===== src/rtl/resource_unit.sv =====
// Iterative rotate-and-accumulate unit: one operand in, ITER partial sums of
// rotl(D,k) folded into one DATA_W-bit result, handed downstream with stall/flush.
module resource_unit #(
    parameter int DATA_W = 32,
    parameter int ITER   = 4
) (
    input  logic              clk,
    input  logic              reset,
    input  logic [DATA_W-1:0] in_data,
    input  logic              in_valid,
    input  logic              in_flush,
    output logic              out_stall,
    output logic [DATA_W-1:0] out_data,
    output logic              out_valid,
    output logic              out_flush,
    input  logic              in_stall,
    output logic [15:0]       out_count,
    output logic [1:0]        dbg_state_o
);

    // Handshakes: an operand is taken on an edge with in_valid=1 and out_stall=0;
    // a result is taken on an edge with out_valid=1 and in_stall=0; in_flush=1 on
    // an edge overrides both and returns the unit to IDLE.
    localparam int CNT_W = (ITER < 2) ? 1 : $clog2(ITER);

    typedef enum logic [1:0] {
        IDLE = 2'd0,
        BUSY = 2'd1,
        DONE = 2'd2
    } state_e;

    state_e              state_q, state_d;
    logic [DATA_W-1:0]   data_q, data_d;
    logic [DATA_W-1:0]   acc_q, acc_d;
    logic [CNT_W-1:0]    cnt_q, cnt_d;
    logic [DATA_W-1:0]   res_q, res_d;
    logic [15:0]         count_q, count_d;
    logic                flush_q;

    logic [2*DATA_W-1:0] rot_wide;
    logic [DATA_W-1:0]   rot_term;
    logic [DATA_W-1:0]   acc_sum;

    // Upper half of the doubled word shifted left is the left rotation.
    assign rot_wide = {data_q, data_q} << cnt_q;
    assign rot_term = rot_wide[2*DATA_W-1:DATA_W];
    assign acc_sum  = acc_q + rot_term;

    always_comb begin
        state_d = state_q;
        data_d  = data_q;
        acc_d   = acc_q;
        cnt_d   = cnt_q;
        res_d   = res_q;
        count_d = count_q;
        if (in_flush) begin
            state_d = IDLE;
        end else begin
            case (state_q)
                IDLE: begin
                    if (in_valid) begin
                        data_d = in_data;
                        acc_d  = in_data;
                        cnt_d  = CNT_W'(1);
                        if (ITER == 1) begin
                            state_d = DONE;
                            res_d   = in_data;
                        end else begin
                            state_d = BUSY;
                        end
                    end
                end
                BUSY: begin
                    acc_d = acc_sum;
                    cnt_d = cnt_q + CNT_W'(1);
                    if (cnt_q == CNT_W'(ITER - 1)) begin
                        state_d = DONE;
                        res_d   = acc_sum;
                    end
                end
                DONE: begin
                    if (!in_stall) begin
                        state_d = IDLE;
                        count_d = count_q + 16'd1;
                    end
                end
                default: state_d = IDLE;
            endcase
        end
    end

    always_ff @(posedge clk or negedge reset) begin
        if (!reset) begin
            state_q <= IDLE;
            data_q  <= '0;
            acc_q   <= '0;
            cnt_q   <= '0;
            res_q   <= '0;
            count_q <= '0;
            flush_q <= 1'b0;
        end else begin
            state_q <= state_d;
            data_q  <= data_d;
            acc_q   <= acc_d;
            cnt_q   <= cnt_d;
            res_q   <= res_d;
            count_q <= count_d;
            flush_q <= in_flush;
        end
    end

    // res_q only changes on entry to DONE, so out_data never shows partial sums.
    assign out_stall   = (state_q != IDLE);
    assign out_valid   = (state_q == DONE);
    assign out_data    = res_q;
    assign out_flush   = flush_q;
    assign out_count   = count_q;
    assign dbg_state_o = state_q;

endmodule


===== config.mk =====
export PLATFORM = asap7
export DESIGN_NAME = resource_unit
export DESIGN_NICKNAME = d
export VERILOG_FILES = /design/src/rtl/resource_unit.sv
export SDC_FILE = /design/constraint.sdc
export NUM_CORES = 1
export LEC_CHECK = 0
export BUFFER_PORTS_ARGS = -buffer_cell BUFx2_ASAP7_75t_R
export CORE_MARGIN = 2
export CORE_UTILIZATION = 60
export CORNER = BC
export DETAILED_ROUTE_END_ITERATION = 10
export PLACE_DENSITY = 0.88
export SYNTH_ARGS = -nofsm -noshare
export SYNTH_HDL_FRONTEND = slang
export SYNTH_SLANG_ARGS = --single-unit
export TNS_END_PERCENT = 100

===== constraint.sdc =====
# times in ps, capacitances in fF
create_clock -name clk -period 450 [get_ports clk]
set_clock_uncertainty 5 [all_clocks]
set_input_delay 135 -clock clk [delete_from_list [all_inputs] [get_ports clk]]
set_output_delay 135 -clock clk [all_outputs]
set_load 5 [all_outputs]

==> results of run 1 <==
-- stage by stage --
step           hold WS (ps)  setup WS [ps]
4_1_cts                38.5           29.1
3_5_place_dp           38.2           32.9
5_1_grt                40.9           15.4
3_3_place_gp           36.7           41.9
6_report               38.8           21.1
2_1_floorplan          35.4           59.9
-- critical path, delay by kind of cell (launching register included) --
kind / cells / cell delay [ps]
AOI/OAI and AO/OA: 7 / 145
xor gates and xnor gates: 2 / 64
DFF: 1 / 73
buffers and inverters: 2 / 49
and+or+nand+nor: 2 / 50
-- flip-flops by register name (all words and copies together) (netlist names) --
register     count
dbg_state_o      2
acc_q           32
out_flush        1
out_count       16
data_q          32
out_data        32
cnt_q            2
-- kinds of logic (layout without fill, tap and decap cells) --
kind of cell             count (synthesis)  in the layout
AO/OA/AOI/OAI                          337            337
adder cells (fa/ha/maj)                 25             25
flip-flops                             117            117
AND/OR/NAND/NOR                        267            267
XOR/XNOR                                69             69
other                                    1            117
buffers and inverters                  171            261
-- layout make-up --
type	instances	area (µm²)
Sequential cell	117	44.4
Clock inverter	15	3.12
Timing Repair Buffer	104	7.87
Fill cell	1004	64.5
Tie cell	117	5.12
Inverter	125	5.55
Clock buffer	17	3.37
Tap cell	108	3.15
Multi-Input combinational cell	698	77.1
-- metal layers --
layer  GRT usage, %  up-vias  part of all wire [%]
M7                0        -                     0
M6                0        0                     0
M5             2.53        0                   3.3
M4             3.49       93                    16
M3             21.1      902                    50
M2             23.1     5449                    31
M1                -     3641                     -
-- power breakdown --
group | internal (W) | switching (W) | total, W
Combinational | 0.00126 | 0.00132 | 0.00258
Sequential | 0.000570 | 0.000133 | 0.000703
Clock | 0.000239 | 0.000217 | 0.000456
Total | 0.00207 | 0.00167 | 0.00374
-- synth_stat cells (all sizes together), types with 5 or more instances --
cell type	n
INV	125
XOR2	11
BUF	46
AOI211	5
OR4	7
OA211	72
OA22	7
OA21	87
AO21	81
OR3	31
XNOR2	58
AOI21	19
MAJ	24
AND2	55
AOI22	6
OAI21	31
AO211	5
AND4	7
AO31	5
OR2	27
AND3	14
NAND2	90
NAND3	6
DFFASRHQN	117
NOR2	26
-- worst max-delay path by stage --
| stage | startpoint | endpoint | slack [ps] | cells past startpoint |
|---|---|---|---|---|
| floorplan | cnt_q[0] | out_data[28] | 60 | 17 |
| global placement | cnt_q[0] | out_data[28] | 42 | 15 |
| detailed placement | cnt_q[0] | out_data[28] | 33 | 15 |
| CTS | cnt_q[0] | out_data[28] | 29 | 15 |
| global route | cnt_q[0] | out_data[28] | 15 | 15 |
| finish | cnt_q[0] | out_data[28] | 21 | 13 |
==> impl_metrics.yaml, run 1 <==
layout:
  stdcell_count: 1301
  layout_commonest_cell: "INVx1"
  utilization_pct: 69.9
  area_growth_pct: 14.0
  num-nets-final: 1218
  design_area_um2: 150
  diodes: 0
  layout_common_cells: "123 x INVx1, 117 x DFFASRHQNx1, 117 x TIEHIx1"
  drive_above_1_share_pct: 41.5
setup_path:
  arrival_ps: 472
  rr_worst_depth: 13
  worstPathRequired_ps: 493
  endpoint_kind: "flop"
  cp_common_cell: "OA21x2"
  worstSetupPathType: "reg -> reg"
  path_max_fanout: 43
  path_cells: "BUFx3 -> BUFx6f -> NAND2x1 -> OA21x2 -> AO21x1 -> XNOR2x2 -> AND5x1 -> AO221x1 -> AOI21x1 -> OA21x2 -> OA21x2 -> XOR2x2 -> OA21x2"
  r2r-end: "out_data[28]"
  reg2reg_from: "cnt_q[0]"
  r2r_slack_ps: 21
  startpoint_type: "flop"
  slowest_stage: "DFFASRHQNx1"
  critPathMaxStageDelay_ps: 73
synthesis:
  synth_comb_area_leader: "compound AO/OA/AOI/OAI gates"
  synth-compound-area-share_pct: 29.3
  yosysUniqueCellTypes: 47
  synth_seq_cells: 117
  syn_area_um2: 131
  ys_seq_area_share_pct: 33.8
  syn_area_per_cell_um2: 0.133
  synth-main-ff-cell: "DFFASRHQNx1"
  yosysTopAreaCell: "DFFASRHQNx1"
  async_flop_share_pct: 100
  ys.warnings.count: 1
  syn_inst: 987
  synthTopCellsByArea: "DFFASRHQNx1 34%, XNOR2x2 7.0%, OA21x2 6.8%"
  synth_xor_xnor_area_share_pct: 8.46
  synth_top_area_share_pct: 33.8
  synthAdderAreaFrac_pct: 2.55
  synth-simple-area-share_pct: 18.5
sta:
  rsz0062_at_grt: "no"
  worst_pin_slew_ps: 221
  slew_headroom_pct: 31.0
  hold_viol: 0
  finalCritPeriodShare_pct: 95.3
  fin_setup_tns_ps: 0
  fmaxAchievable_mhz: 2330
  period_minus_slack_ps: 429
  maxSlewViolCount: 0
  final-setup-viol-count: 0
route:
  drt_pass1_iterations: 4
  dr_wl_m3_mm: 1.50
  vias_per_cell: 7.75
  vias: 10100
  totalWireLength_mm: 3.01
  m2_length_um: 945
  routed-wl-m4_um: 470
  ant_nets: 0
  wl_per_cell_um: 2.32
  post-route-drc-count: 0
  drtIter0Drc: 254
global_routing:
  overflow: 0
  grtUsageTotal_pct: 10.3
  grt_max_degree: 59
  grt_pass1_wl_mm: 4.67
  grt_pass1_vias: 8938
floorplan:
  die_y_um: 18.8
  initial_core_util_pct: 61.3
  ios: 90
  die_area_um2: 353
  core_um2: 214
  die_w_um: 18.8
  rows: 54
power:
  power_w: 0.00374
  p_leak_nw: 82.6
  peakVddDrop_uv: 7450
  power.density_nw_per_um2: 25000
hold_path:
  hold_start: "out_count[15]"
  min_to: "out_count[15]"
  hold_path_depth: 2
  hold_class: "reg -> reg"
clocking:
  cts_tree: "built"
  clk_pin_slew_ps: 14
  cts_max_level: 4
  numCtsBuffers: 17
  cts.sinks: 117
  cts_setup_buffers: 0
  holdBufCountCts: 0
  clk_latency_ps: 64
  cts_root_buf: "BUFx4"
  cts_buffer_depth: 2
  cts-resized-gates: 0
placement:
  port_buffers: 89
  dp_hpwl_mm: 2.24
  place_area_um2: 143
  gp_congestion: 0.610
  dp.cells: 1269
job:
  maxCapViolations: 0
run_status:
  status: "finished, final reports clean"
Note: power is estimated with default switching activity, not from simulation.
==> run 2: changes to the inputs <==
--- a/config.mk
+++ b/config.mk
@@ -7,4 +7,5 @@
 export LEC_CHECK = 0
 export BUFFER_PORTS_ARGS = -buffer_cell BUFx2_ASAP7_75t_R
+export CAP_MARGIN = 25
 export CORE_MARGIN = 2
 export CORE_UTILIZATION = 60
==> constraint.sdc (replaced) <==
# times in ps, capacitances in fF
create_clock -name clk -period 450 [get_ports clk]
set_clock_uncertainty 5 [all_clocks]
set_input_delay 112.5 -clock clk [delete_from_list [all_inputs] [get_ports clk]]
set_output_delay 112.5 -clock clk [all_outputs]
set_load 5 [all_outputs]
==> impl_metrics.yaml, run 2 (synthesized netlist as in run 1, its figures left out) <==
sta:
  slew_headroom_pct: 48.8
  worst_pin_slew_ps: 164
  setup_ws_ps: 26.6
  final-setup-viol-count: 0
  maxSlewViolCount: 0
  period_minus_slack_ps: 423
  hold_viol: 0
  finalCritPeriodShare_pct: 94.1
  rsz0062_at_grt: "no"
  fin_setup_tns_ps: 0
  fmaxAchievable_mhz: 2360
global_routing:
  grt_pass1_wl_mm: 4.59
  grt_max_degree: 54
  overflow: 0
  grtUsageTotal_pct: 10.1
  grt_pass1_vias: 8819
route:
  drtIter0Drc: 258
  vias_per_cell: 7.67
  routed-wl-m4_um: 443
  vias: 9978
  drt_pass1_iterations: 4
  wl_per_cell_um: 2.27
  dr_wl_m3_mm: 1.43
  post-route-drc-count: 0
  m2_length_um: 972
  totalWireLength_mm: 2.95
  ant_nets: 0
clocking:
  clk_pin_slew_ps: 12
  cts_setup_buffers: 0
  cts.sinks: 117
  cts_tree: "built"
  clk_latency_ps: 65
  numCtsBuffers: 17
  cts_max_level: 4
  holdBufCountCts: 0
  cts_root_buf: "BUFx4"
  cts_buffer_depth: 2
  cts-resized-gates: 0
placement:
  dpl_worst_slack_ps: 33.5
  gp_congestion: 0.613
  dp_hpwl_mm: 2.21
  port_buffers: 89
run_status:
  status: "finished, final reports clean"
setup_path:
  reg2reg_from: "cnt_q[1]"
  worstSetupPathType: "reg -> reg"
  startpoint_type: "flop"
  crit_path_start: "cnt_q[1]"
  arrival_ps: 466
  worstPathRequired_ps: 492
  path_max_fanout: 14
  endpoint_kind: "flop"
floorplan:
  core_um2: 214
  ios: 90
  die_y_um: 18.8
  rows: 54
  initial_core_util_pct: 61.3
  die_w_um: 18.8
  die_area_um2: 353
layout:
  drive_above_1_share_pct: 41.5
  area_growth_pct: 14.1
  fillers: 1053
  layout_commonest_cell: "INVx1"
  num-nets-final: 1218
  layout_common_cells: "123 x INVx1, 117 x DFFASRHQNx1, 117 x TIEHIx1"
  diodes: 0
power:
  power.density_nw_per_um2: 25100
  peakVddDrop_uv: 8270
  p_leak_nw: 82.9
hold_path:
  hold_class: "reg -> reg"
  hold_start: "out_count[15]"
job:
  maxCapViolations: 0
-- run 2: changes by cell type in the layout (fill, tap and decap cells not counted) --
cell,change
CKINVDCx6p67,-3
BUFx8,+1
INVx3,-1
BUFx12,+2
CKINVDCx5p33,+2
INVx5,-1
-- run 2: stage by stage --
step	power, W	utilization, %	hold slack [ps]	instances	area [µm²]
2_1_floorplan	0.00297	-	35.4	1103	136
3_3_place_gp	0.00323	66.9	36.7	1269	143
3_5_place_dp	0.00325	66.9	37.6	1269	143
4_1_cts	0.00374	69.9	37.8	1301	150
5_1_grt	0.00386	69.9	40.4	1301	150
6_report	0.00375	69.9	38.1	1301	150
-- run 2: worst paths after layout --
| check | cells past startpoint | slack (ps) | to |
|---|---|---|---|
| min reg2reg | 2 | 38 | out_count[15] |
| min in group asynchronous | 1 | 63 | out_data[14] |
| max in group asynchronous | 2 | 279 | data_q[20] |
| max reg2reg | 15 | 27 | out_data[28] |
| max | 15 | 27 | out_data[28] |
| min | 2 | 38 | out_count[15] |
-- run 2: final cells by class --
class	count	area (µm²)	share of cell area, %
multi-input cells	698	77.1	51.5
flip-flops and latches	117	44.4	29.6
repair buffers	104	7.87	5.26
inverters	125	5.55	3.71
tie cells	117	5.12	3.42
clock buffers	20	4.01	2.68
well taps	108	3.15	2.10
clock inverters	12	2.54	1.69
-- run 2: layer usage --
metal,share of wire [%],vias up,global-route usage (%)
M2,33,5383,23.4
M5,3.5,0,2.71
M4,15,102,3.37
M1,-,3641,-
M6,0,0,0
M3,48,852,20.1
M7,0,-,0
-- run 2: worst max-delay path, cell delays in order, from the launching register on --
cell	delay [ps]
DFFASRHQNx1	56
INVx1	43
AO211x2	31
AOI21x1	10
INVx1	13
FAx1	26
AND2x2	22
AO221x1	21
AO32x1	28
AO32x1	28
OA21x2	22
AOI21x1	15
OA21x2	24
OA21x2	21
XOR2x2	25
OA21x2	15
-- run 2: power by group --
group | internal (W) | leakage, nW | switching, W
registers | 0.000570 | 13.7 | 0.000128
clock network | 0.000272 | 4.85 | 0.000206
logic | 0.00126 | 64.3 | 0.00131
==> run 3: changes to the inputs <==
Settings changed: ABC_AREA set to 1, PLACE_DENSITY 0.88 to 0.87.
==> impl_metrics.yaml, run 3 <==
run_status:
  status: "finished, final reports clean"
setup_path:
  endpoint_kind: "flop"
  critical_path_buf_inv_count: 1
  rr_worst_depth: 13
  slowest_stage: "DFFASRHQNx1"
  path_max_fanout: 66
  r2r_slack_ps: 52
  reg2reg_from: "cnt_q[0]"
  r2r-end: "acc_q[29]"
  arrival_ps: 440
  startpoint_type: "flop"
  cp_top_family: "simple AND/OR/NAND/NOR gates"
  path_cells: "BUFx6f -> NAND2x1 -> AOI21x1 -> NOR2x2 -> XOR2x2 -> NOR2x1 -> NAND2x1 -> NOR2x1 -> NAND2x1 -> AOI21x1 -> OAI21x1 -> AOI21x1 -> OAI21x1"
  critPathMaxStageDelay_ps: 52
  worstSetupPathType: "reg -> reg"
  worstPathRequired_ps: 492
synthesis:
  ys.warnings.count: 1
  ys_seq_area_share_pct: 26.3
  synth-main-ff-cell: "DFFASRHQNx1"
  synth_top_area_share_pct: 26.3
  synthTopCellsByArea: "DFFASRHQNx1 26%, OAI21x1 12%, AOI21x1 12%"
  syn_area_per_cell_um2: 0.123
  synth_seq_cells: 117
  yosysUniqueCellTypes: 36
  syn_inst: 1375
  synthTopCellsByCount: "215 x NAND2x1, 197 x NOR2x1, 173 x OAI21x1"
  async_flop_share_pct: 100
  syn_area_um2: 169
  yosysMostFrequentCell: "NAND2x1"
  yosysTopAreaCell: "DFFASRHQNx1"
floorplan:
  ios: 90
  die_y_um: 20.8
  initial_core_util_pct: 61.4
  die_area_um2: 431
  core_um2: 275
  die_w_um: 20.8
  rows: 61
sta:
  hold_ws_ps: 40.0
  maxSlewViolCount: 0
  finalCritPeriodShare_pct: 88.4
  slew_headroom_pct: 37.4
  fin_setup_tns_ps: 0
  hold_viol: 0
  period_minus_slack_ps: 398
  worst_pin_slew_ps: 200
  rsz0062_at_grt: "no"
  setup_ws_ps: 52.0
  fmaxAchievable_mhz: 2510
  final-setup-viol-count: 0
global_routing:
  grtUsageTotal_pct: 10.5
  grt_max_degree: 67
  grt_pass1_vias: 11300
  overflow: 0
  use_m4_pct: 3.54
  busiest_layer: "M2"
  gr-usage-m3_pct: 20.4
  grtUsagem2_pct: 24.9
  grt_pass1_wl_mm: 5.87
layout:
  layout_common_cells: "215 x NAND2x1, 197 x NOR2x1, 173 x OAI21x1"
  multi_input_area_um2: 110
  drive_above_1_share_pct: 17.8
  area_growth_pct: 9.38
  num-nets-final: 1600
  utilization_pct: 67.1
  diodes: 0
  fillers: 1392
  layout_commonest_cell: "NAND2x1"
  final-seq-area_um2: 44.4
route:
  routed-wl-m4_um: 555
  m2_length_mm: 1.28
  ant_nets: 0
  totalWireLength_mm: 3.72
  drtIter0Drc: 189
  post-route-drc-count: 0
  drt_pass1_iterations: 4
  dr_wl_m3_mm: 1.76
  vias_per_cell: 7.35
  vias: 12500
  wl_per_cell_um: 2.20
clocking:
  cts_buffer_depth: 2
  holdBufCountCts: 0
  clk_latency_ps: 64
  numCtsBuffers: 17
  cts.sinks: 117
  cts_max_level: 4
  clk_pin_slew_ps: 11
  cts_tree: "built"
  cts_setup_buffers: 0
  cts-resized-gates: 0
  cts_root_buf: "BUFx4"
power:
  peakVddDrop_uv: 10700
  power.density_nw_per_um2: 22700
  p_leak_nw: 98.2
placement:
  port_buffers: 89
  gp_congestion: 0.627
  dp_hpwl_mm: 3.07
  dpl_worst_slack_ps: 72.1
job:
  maxCapViolations: 0
hold_path:
  hold_start: "out_count[14]"
  hold_path_depth: 1
  min_to: "out_count[14]"
  hold_class: "reg -> reg"
run 3: stage by stage:
step                cells  area [µm²]  power [W]
detailed placement   1665         180    0.00371
CTS                  1696         184    0.00416
global route         1696         184    0.00432
floorplan            1491         174    0.00337
global placement     1665         180    0.00368
finish               1696         184    0.00419
run 3: cells by family (layout without fill, tap and decap cells):
kind of cell             after synthesis  in the layout  share of synthesized area [%]
adder cells (fa/ha/maj)                1              1                          0.121
other                                  1            117                         0.0259
XOR/XNOR                              58             58                           5.53
buffers and inverters                227            310                           8.16
AND/OR/NAND/NOR                      535            535                           30.7
flip-flops                           117            117                           26.3
AO/OA/AOI/OAI                        436            436                           29.2
run 3: routing by layer:
metal / vias up / share of wire, %
M2: 6802 / 34
M6: 0 / 0
M3: 895 / 47
M1: 4678 / -
M5: 0 / 3.4
M7: - / 0
M4: 90 / 15
run 3: cell type report:
class	count	share of cell area, %
tie	117	2.77
multi-input combinational	1030	59.9
timing repair buffer	102	4.36
sequential	117	24.0
tap	122	1.93
clock buffer	20	2.17
inverter	177	4.34
clock inverter	11	0.490
run 3: power by group:
part	internal [W]	switching (W)	leakage [nW]	total (W)
logic	0.00103	0.00204	80.2	0.00307
registers	0.000553	0.000123	13.6	0.000676
clock network	0.000263	0.000183	4.47	0.000446
run 3: worst register-to-register path, stage delays in order (launching register included):
cell and delay, ps:
DFFASRHQNx1 52, BUFx6f 33, NAND2x1 93, AOI21x1 21
NOR2x2 21, XOR2x2 37, NOR2x1 19, NAND2x1 21
NOR2x1 18, NAND2x1 14, AOI21x1 9, OAI21x1 14
AOI21x1 14, OAI21x1 12
run 3: worst max path at each step:
stage / start / endpoint / slack, ps / depth (start not counted)
floorplan: cnt_q[0] / acc_q[10] / 114 / 15
global route: cnt_q[0] / acc_q[29] / 55 / 13
detailed placement: in_flush / out_count[11] / 72 / 15
finish: cnt_q[0] / acc_q[29] / 52 / 13
CTS: cnt_q[0] / acc_q[10] / 83 / 14
global placement: in_flush / out_count[11] / 78 / 15
